<file path="config.mk">
export PLATFORM = ihp-sg13g2
export DESIGN_NAME = fetch_sequencer
export DESIGN_NICKNAME = d
export VERILOG_FILES = /design/src/rtl/fetch_sequencer.sv
export SDC_FILE = /design/constraint.sdc
export NUM_CORES = 1
export LEC_CHECK = 0
export ABC_AREA = 1
export BUFFER_PORTS_ARGS = -buffer_cell sg13g2_buf_4
export CORE_MARGIN = 24
export CORE_UTILIZATION = 39
export DETAILED_ROUTE_END_ITERATION = 8
export PLACE_DENSITY = 0.7
export SETUP_SLACK_MARGIN = 0.4
export SYNTH_ARGS = -nofsm -noshare
export SYNTH_HDL_FRONTEND = slang
export SYNTH_SLANG_ARGS = --single-unit
</file>
<file path="constraint.sdc">
create_clock -name clock -period 1.22 [get_ports clock]
set_input_delay 0.061 -clock clock [delete_from_list [all_inputs] [get_ports clock]]
set_output_delay 0.061 -clock clock [all_outputs]
set_load 0.02 [all_outputs]
</file>
<file path="src/rtl/fetch_sequencer.sv">
// rtl/fetch_sequencer.sv - program counter and two-phase instruction fetch sequencer (optional skip: FETCH_SEQ_SKIP_EN)
module fetch_sequencer #(
  parameter int PC_W = 12
) (
  input  logic            clock,
  input  logic            reset,
  input  logic            enable,
  input  logic            load_pc,
  input  logic [PC_W-1:0] load_addr,
`ifdef FETCH_SEQ_SKIP_EN
  input  logic            skip,
`endif
  input  logic [7:0]      program_byte,
  output logic [PC_W-1:0] pc,
  output logic [3:0]      instr,
  output logic [3:0]      oprnd,
  output logic            phase,
  output logic            fetch_valid
);

  typedef enum logic {
    FETCH   = 1'b0,
    EXECUTE = 1'b1
  } phase_t;

  phase_t          phase_q;
  logic [PC_W-1:0] pc_q;
  logic [PC_W-1:0] pc_d;
  logic [3:0]      instr_q;
  logic [3:0]      oprnd_q;
  logic            fetch_valid_q;

  // Next program counter: increment after a fetch, optional jump or skip in EXECUTE.
  always_comb begin
    pc_d = pc_q;
    if (phase_q == FETCH) begin
      pc_d = pc_q + PC_W'(1);
    end else if (load_pc) begin
      pc_d = load_addr;
`ifdef FETCH_SEQ_SKIP_EN
    end else if (skip) begin
      pc_d = pc_q + PC_W'(1);
`endif
    end
  end

  // Sequencer state, fetch latch and strobe; everything holds while enable is low.
  always_ff @(posedge clock) begin
    if (reset) begin
      phase_q       <= FETCH;
      pc_q          <= '0;
      instr_q       <= '0;
      oprnd_q       <= '0;
      fetch_valid_q <= 1'b0;
    end else if (enable) begin
      pc_q <= pc_d;
      case (phase_q)
        FETCH: begin
          instr_q       <= program_byte[7:4];
          oprnd_q       <= program_byte[3:0];
          fetch_valid_q <= 1'b1;
          phase_q       <= EXECUTE;
        end
        default: begin
          fetch_valid_q <= 1'b0;
          phase_q       <= FETCH;
        end
      endcase
    end else begin
      fetch_valid_q <= 1'b0;
    end
  end

  assign pc          = pc_q;
  assign instr       = instr_q;
  assign oprnd       = oprnd_q;
  assign phase       = phase_q;
  assign fetch_valid = fetch_valid_q;

endmodule

</file>
==> metrics.txt, run 1 <==
status=complete, no violations; Starting Density=42.1%; crit start category=register; CP arrival=1290 ps; syn avg cell area=14.8 µm²; Vias=1202; Rel. slew slack=92.8%; CP max FO=4; Slowest Stage Delay on Critical Path=190 ps; vias in the first global route=1196; Total GRT Usage=4.97%; Layout Area Growth over Synthesis=62.7%; critical-path cell list=nand2_2 -> nor3_2 -> nand4_1 -> nor3_2 -> buf_1 -> xnor2_1 -> a21o_1 -> a21oi_1; DRT Wirelength=5.30 mm; setup ws final=3.04 ps; CTS HTree Levels=2; largest net degree at the start of global routing=9; Starting DRT DRC Count=81; # fillers=238; drt first pass iters=4; # IOs=46; pins over their fanout limit=0; gr ovfl total=0; Max-cap violations=0; Metal4 WL post-DR=139 µm; clock buffer count from CTS=5; register area share after synthesis=51.6%; layout cell share with drive strength beyond 1=36.4%; delay-heaviest family, CP=simple AND/OR/NAND/NOR gates; Die Wd=121 µm; hpwl dp=4.00 mm; slowest cell on the critical path=dfrbpq_2; Core Rows=18; wl on Metal2=2.91 mm; cell area after synthesis=2090 µm²; FF+latch count, synth=22; final setup fails=0; Yosys cell types=19; input/output buffers=45; crit end category=register; initial antenna violation count=0; CP Data Required Time=1290 ps; final hold violation count=0; Final min period=1220 ps; final clock skew=3.03 ps; Slew @ Worst Pin=180 ps; n_taps=0; Fin Hold WS=21.4 ps; Slew Limit Fails=0; Clock Tree Root=buf_4; synth warn=1; Final #Nets=262; CP most frequent cell=nor3_2; uppermost layer routed=Metal4; period utilization=99.8%; clock slew at reported path FFs=50 ps; Inserted Diodes=0; Post-DRT Antenna Nets=0; DR vias/cell=5.03; CP Class=reg2reg; Post-route DRC=0; Hold Path Class=in2reg; gp weighted congestion=0.499; clock latency on the worst-skew pair=190 ps; TritonCTS Sinks=22; PwrDens=495 nW/µm²; core area=4960 µm²; clk buf depth=2; Synth Instances=141; peak supply drop=4.65 mV; Critical path buffers and inverters=1; Pwr Total=0.00168 W; first-pass GRT wire length=7.75 mm; unrepaired setup endpoints after global routing=true; Metal3 wire length=2.25 mm; highest clock rate=822 MHz; die span in y=121 µm; drt wl/cell=22.2 µm; dpl ws=0.383 ps; P_leak=128 nW; Die ar.=14700 µm²; CTS tree=done; hold-fix buffers at CTS=0
stage by stage:
step	area (µm²)	instances	setup TNS, ps	util, %
after global routing	3400	239	-316	68.5
after CTS	3230	229	0	65.1
after detailed placement	2980	213	0	59.9
final	3400	239	0	68.5
after global placement	2980	213	0	59.9
after floorplan	2300	162	0	-
layer usage:
layer,global-route usage [%],vias to the layer above
Metal5,0,-
Metal4,0.130,0
Metal3,7.64,26
Metal2,12.7,520
Metal1,-,656
flip-flops by register name (all words and copies together) (netlist names):
signal,cells
fetch_valid,1
instr,4
pc,12
oprnd,4
phase,1
final cells by class:
type	count	area, µm²	area share [%]
multi-input combinational	87	860	25.3
timing repair buffer	75	1050	30.9
sequential	22	1090	32.0
clock inverter	2	10.9	0.320
inverter	25	151	4.43
clock buffer	6	79.8	2.35
tie	22	160	4.70
cells in the mapped netlist, drive strengths merged:
library cell  number  area (µm²)
nor3               4        50.8
nand2             22         167
a21o               3        38.1
a21oi             24         218
dfrbpq            22        1080
inv               25         138
nand4              2        21.8
nand2b             2        18.1
nor2               4        29.0
nand3              3        27.2
o21ai             16         145
tiehi              1        7.26
a221oi             4        58.1
xnor2              3        43.5
buf                6        50.8
path summary, 6_finish.rpt:
kind	start	endpoint	slack (ps)	depth (start not counted)
worst max-delay path	pc[1]	pc[9]	3	8
worst min-delay path	reset	pc[4]	20	2
worst max register to register	pc[1]	pc[9]	3	8
worst min register to register	pc[3]	pc[3]	330	2
timing repair:
item	CTS	global route
gates cloned	0	0
pin swaps	8	8
endpoints found under the setup margin	12	21
gates resized for setup	13	14
setup buffers	8	10
placed cells by master, fill, tap and decap left out, types with 3 or more instances in the layout:
cell type and count:
a21o_1 3, a21oi_1 18, a21oi_2 6, a221oi_1 4, buf_1 18, buf_16 3
buf_2 6, buf_4 51, buf_8 3, dfrbpq_1 17, dfrbpq_2 5, inv_1 21
inv_2 5, nand2_1 19, nand2_2 3, nand3_1 3, o21ai_1 16, tiehi 22
xnor2_1 3
where the power goes:
| part | switching, W | internal [W] |
|---|---|---|
| Sequential | 0.0000248 | 0.00103 |
| Combinational | 0.000136 | 0.000160 |
| Clock | 0.000162 | 0.000165 |
cells by family (layout without fill, tap and decap cells):
| kind of cell | count (synthesis) | count (layout) | share of synthesized area (%) |
|---|---|---|---|
| simple gates | 37 | 37 | 15.0 |
| buf+inv | 31 | 108 | 9.03 |
| compound gates | 47 | 47 | 22.0 |
| flops | 22 | 22 | 51.6 |
| other cells | 1 | 22 | 0.347 |
| xor+xnor | 3 | 3 | 2.08 |
(Power assumes the default switching activity.)
==> run 2, diff against run 1 <==
--- a/config.mk
+++ b/config.mk
@@ -10,6 +10,7 @@
 export CORE_MARGIN = 24
 export CORE_UTILIZATION = 39
 export DETAILED_ROUTE_END_ITERATION = 8
+export MAX_ROUTING_LAYER = Metal4
 export PLACE_DENSITY = 0.7
 export SETUP_SLACK_MARGIN = 0.4
 export SYNTH_ARGS = -nofsm -noshare
==> metrics.txt, run 2 (same netlist as run 1, synthesis figures left out) <==
Post-DRT Antenna Nets=0; Metal4 WL post-DR=136 µm; CP arrival=1280 ps; CP Data Required Time=1290 ps; Post-route DRC=0; crit path from=pc[1]; vias in the first global route=1205; final hold violation count=0; hpwl dp=4.00 mm; Die Wd=121 µm; n_taps=0; first-pass GRT wire length=7.77 mm; largest net degree at the start of global routing=9; Area after DPL=2980 µm²; DRT Wirelength=5.29 mm; clock power share=19.6%; Die ar.=14700 µm²; Clock Tree Root=buf_4; TritonCTS Sinks=22; P_leak=128 nW; most common cell after layout, fill and taps aside=buf_4; final clock skew=4.08 ps; Internal=0.00136 W; area of the multi-input gates=860 µm²; Rel. slew slack=93.0%; FF/Latch Area=1090 µm²; Max-cap violations=0; period utilization=99.4%; # IOs=46; DR vias/cell=5.00; crit start category=register; Core Rows=18; Worst R2R Start=pc[1]; most frequent cells in the layout=buf_4 (51), tiehi (22), inv_1 (21); CP Class=reg2reg; Slew @ Worst Pin=176 ps; drt first pass iters=4; Layout Area Growth over Synthesis=62.7%; Flop pwr share=62.8%; input/output buffers=45; sw frac=19.4%; CTS HTree Levels=2; Final #Nets=262; crit end category=register; gp weighted congestion=0.616; # fillers=235; Hold Path Class=in2reg; Final min period=1210 ps; Inserted Diodes=0; Starting DRT DRC Count=75; clock slew at reported path FFs=50 ps; Metal3 wire length=2.24 mm; drt wl/cell=22.1 µm; die span in y=121 µm; Starting Density=42.1%; Slew Limit Fails=0; Total GRT Usage=6.91%; core area=4960 µm²; Post-Route Setup TNS=0 ps; hold-fix buffers at CTS=0; pins over their fanout limit=0; layout cell share with drive strength beyond 1=36.4%; fin area=3400 µm²; wl on Metal2=2.92 mm; CP max FO=4; peak supply drop=4.65 mV; PwrDens=496 nW/µm²; Vias=1196; highest clock rate=824 MHz; initial antenna violation count=0; clk buf depth=2; number of flip-flops in the largest register=12; Comb power frac=17.6%; CTS tree=done; HP Start=reset; final setup fails=0; Finished Core Util=68.5%; gr ovfl total=0; clock latency on the worst-skew pair=190 ps; unrepaired setup endpoints after global routing=true; net switching power=0.000327 W; clock buffer count from CTS=5; status=complete, no violations
-- run 2: cell counts in the layout (fill, tap and decap cells not counted) --
Identical to the previous run, type by type.
-- run 2: power by group through the flow --
| stage | sequential (W) | combinational (W) | clock, W |
|---|---|---|---|
| after global placement | 0.00107 | 0.000232 | 0 |
| after CTS | 0.00106 | 0.000266 | 0.000340 |
| after global routing | 0.00106 | 0.000320 | 0.000371 |
| after floorplan | 0.00109 | 0.0000924 | 0 |
| after detailed placement | 0.00107 | 0.000235 | 0 |
| final | 0.00106 | 0.000296 | 0.000331 |
-- run 2: timing repair --
action / CTS / global route
gates resized for setup: 13 / 14
endpoints found under the setup margin: 12 / 21
cloned: 0 / 0
setup buffers: 8 / 10
pin swaps: 8 / 8
-- run 2: layout make-up --
| type | count | share of cell area, % |
|---|---|---|
| flip-flops and latches | 22 | 32.0 |
| repair buffers | 75 | 30.9 |
| multi-input cells | 87 | 25.3 |
| tie cells | 22 | 4.70 |
| inverters | 25 | 4.43 |
| clock buffers | 6 | 2.35 |
| clock inverters | 2 | 0.320 |
-- run 2: path summary, 6_finish.rpt --
kind | slack (ps) | to | depth (start not counted)
worst max-delay path | 7 | pc[9] | 8
worst min-delay path | 20 | pc[4] | 2
worst max register to register | 7 | pc[9] | 8
worst min register to register | 330 | pc[3] | 2
-- run 2: layer usage --
layer | global-route usage (%) | vias to the layer above | part of all wire, %
Metal1 | - | 656 | -
Metal2 | 12.7 | 514 | 55
Metal4 | 0.130 | 0 | 2.6
Metal5 | - | - | 0
Metal3 | 7.64 | 26 | 42
-- run 2: critical path: stages (launching register included) --
cell and delay (ps):
dfrbpq_2 190, nand2_2 60, nor3_2 130, nand4_1 160
nor3_2 170, buf_1 120, xnor2_1 90, a21o_1 120
a21oi_1 50
-- run 2: through the flow --
| step | power, W | setup slack (ps) | std cells | hold WS [ps] |
|---|---|---|---|---|
| after floorplan | 0.00118 | 40.6 | 162 | 117 |
| after global placement | 0.00130 | 67.7 | 213 | 223 |
| after detailed placement | 0.00131 | 0.383 | 213 | 222 |
| after CTS | 0.00166 | 38.8 | 229 | 14.2 |
| after global routing | 0.00175 | -84.5 | 239 | 9.02 |
| final | 0.00169 | 6.80 | 239 | 18.8 |
==> run 3, diff against run 2 <==
--- a/config.mk
+++ b/config.mk
@@ -5,13 +5,13 @@
 export SDC_FILE = /design/constraint.sdc
 export NUM_CORES = 1
 export LEC_CHECK = 0
-export ABC_AREA = 1
+export ABC_AREA = 0
 export BUFFER_PORTS_ARGS = -buffer_cell sg13g2_buf_4
 export CORE_MARGIN = 24
 export CORE_UTILIZATION = 39
 export DETAILED_ROUTE_END_ITERATION = 8
 export MAX_ROUTING_LAYER = Metal4
-export PLACE_DENSITY = 0.7
+export PLACE_DENSITY = 0.69
 export SETUP_SLACK_MARGIN = 0.4
 export SYNTH_ARGS = -nofsm -noshare
 export SYNTH_HDL_FRONTEND = slang
==> metrics.txt, run 3 <==
Metal4 WL post-DR=454 µm; drt first pass iters=4; Synth Instances=157; Max-cap violations=0; PwrDens=451 nW/µm²; Hold Path Class=in2reg; wl on Metal2=3.70 mm; most common cell after layout, fill and taps aside=buf_4; Metal3 wire length=2.60 mm; final clock skew=3.10 ps; Post-DRT Antenna Nets=0; final hold violation count=0; register area share after synthesis=45.9%; Total GRT Usage=8.22%; Starting DRT DRC Count=86; FF+latch count, synth=22; clock power share=19.6%; top cells by count, synth=nand2_1 (25), dfrbpq_1 (22), a21oi_1 (19); CP Data Required Time=1280 ps; cell area after synthesis=2350 µm²; top-count cell post-synth=nand2_1; DRT Wirelength=6.75 mm; n_taps=0; CP Class=reg2reg; drt wl/cell=25.3 µm; ys flop type=dfrbpq_1; top area cells in the synthesized netlist=dfrbpq_1 (46%), nand2_1 (7.7%), a21oi_1 (7.3%); hpwl dp=5.03 mm; CTS tree=done; TritonCTS Sinks=22; Slew @ Worst Pin=203 ps; period utilization=81.8%; synth warn=1; clock slew at reported path FFs=40 ps; largest net degree at the start of global routing=9; crit start category=register; uppermost layer routed=Metal4; Synth top area share=45.9%; Vias=1532; Inserted Diodes=0; clock latency on the worst-skew pair=190 ps; DR vias/cell=5.74; number of flip-flops in the largest register=12; Starting Density=42.3%; highest clock rate=1000 MHz; Internal=0.00134 W; Post-route DRC=0; Core Rows=19; largest area contributor in the netlist=dfrbpq_1; Die ar.=15800 µm²; layout cell share with drive strength beyond 1=36.0%; # IOs=46; Final min period=998 ps; hold-fix buffers at CTS=0; crit end category=register; gr ovfl total=0; initial antenna violation count=0; core area=5550 µm²; Rel. slew slack=91.9%; Pwr Total=0.00168 W; Yosys cell types=28; Post-Route Setup TNS=0 ps; CTS HTree Levels=2; P_leak=139 nW; Clock Tree Root=buf_4; clk buf depth=2; die span in y=126 µm; pins over their fanout limit=0; Die Wd=126 µm; final setup fails=0; most frequent cells in the layout=buf_4 (54), buf_1 (26), nand2_1 (24); gp weighted congestion=0.653; CP max FO=4; syn avg cell area=14.9 µm²; status=complete, no violations; Comb power frac=17.8%; input/output buffers=45; Slew Limit Fails=0; net switching power=0.000337 W; sw frac=20.1%; Layout Area Growth over Synthesis=58.9%; unrepaired setup endpoints after global routing=true; first-pass GRT wire length=10.5 mm; clock buffer count from CTS=5; vias in the first global route=1529; CP arrival=1050 ps; Final #Nets=290; Flop pwr share=62.6%; peak supply drop=5.47 mV
run 3: final cells by class:
| class | instances | area (µm²) |
|---|---|---|
| clock inverters | 2 | 10.9 |
| multi-input cells | 119 | 1270 |
| inverters | 8 | 49.0 |
| fillers | 284 | 1820 |
| tie cells | 22 | 160 |
| repair buffers | 88 | 1060 |
| clock buffers | 6 | 79.8 |
| flip-flops and latches | 22 | 1090 |
run 3: routing by layer:
metal | GRT usage (%) | vias to the layer above
Metal1 | - | 779
Metal5 | - | -
Metal4 | 0.118 | 0
Metal3 | 8.12 | 77
Metal2 | 16.5 | 676
run 3: timing repair:
action	CTS	global route
setup endpoints to repair	19	21
resized for setup	19	13
setup buffers	22	5
pin swaps	9	10
run 3: through the flow:
stage,util [%],instances,hold WS (ps),worst slack (ps),instance area [µm²]
2_1_floorplan,-,178,167,170,2530
3_3_place_gp,58.5,232,204,192,3250
3_5_place_dp,58.5,232,209,128,3250
4_1_cts,65.4,262,2.20,243,3630
5_1_grt,67.1,267,3.30,164,3730
6_report,67.1,267,8.53,222,3730
run 3: logic make-up after synthesis:
family          after synthesis  share of synthesized area, %
compound gates               47                          19.6
flops                        22                          45.9
xor+xnor                      1                         0.619
simple gates                 66                          25.6
other cells                   1                         0.309
mux                           5                          3.87
buf+inv                      15                          4.10
run 3: critical path: stages (launching register included):
cell	delay (ps)
dfrbpq_2	200
nand4_1	150
buf_4	130
nor3_2	90
mux2_1	180
a221oi_1	110
run 3: path summary, 6_finish.rpt:
kind | from | end | slack, ps | cells past startpoint
max | pc[2] | pc[9] | 220 | 5
min | reset | instr[1] | 9 | 2
max reg2reg | pc[2] | pc[9] | 220 | 5
min reg2reg | instr[0] | instr[0] | 300 | 2
run 3: power groups by stage:
stage	Sequential, W	Combinational [W]	Clock [W]
after floorplan	0.00109	0.0000961	0
after global placement	0.00107	0.000248	0
after detailed placement	0.00107	0.000253	0
after CTS	0.00105	0.000284	0.000339
after global routing	0.00105	0.000327	0.000372
final	0.00105	0.000299	0.000329
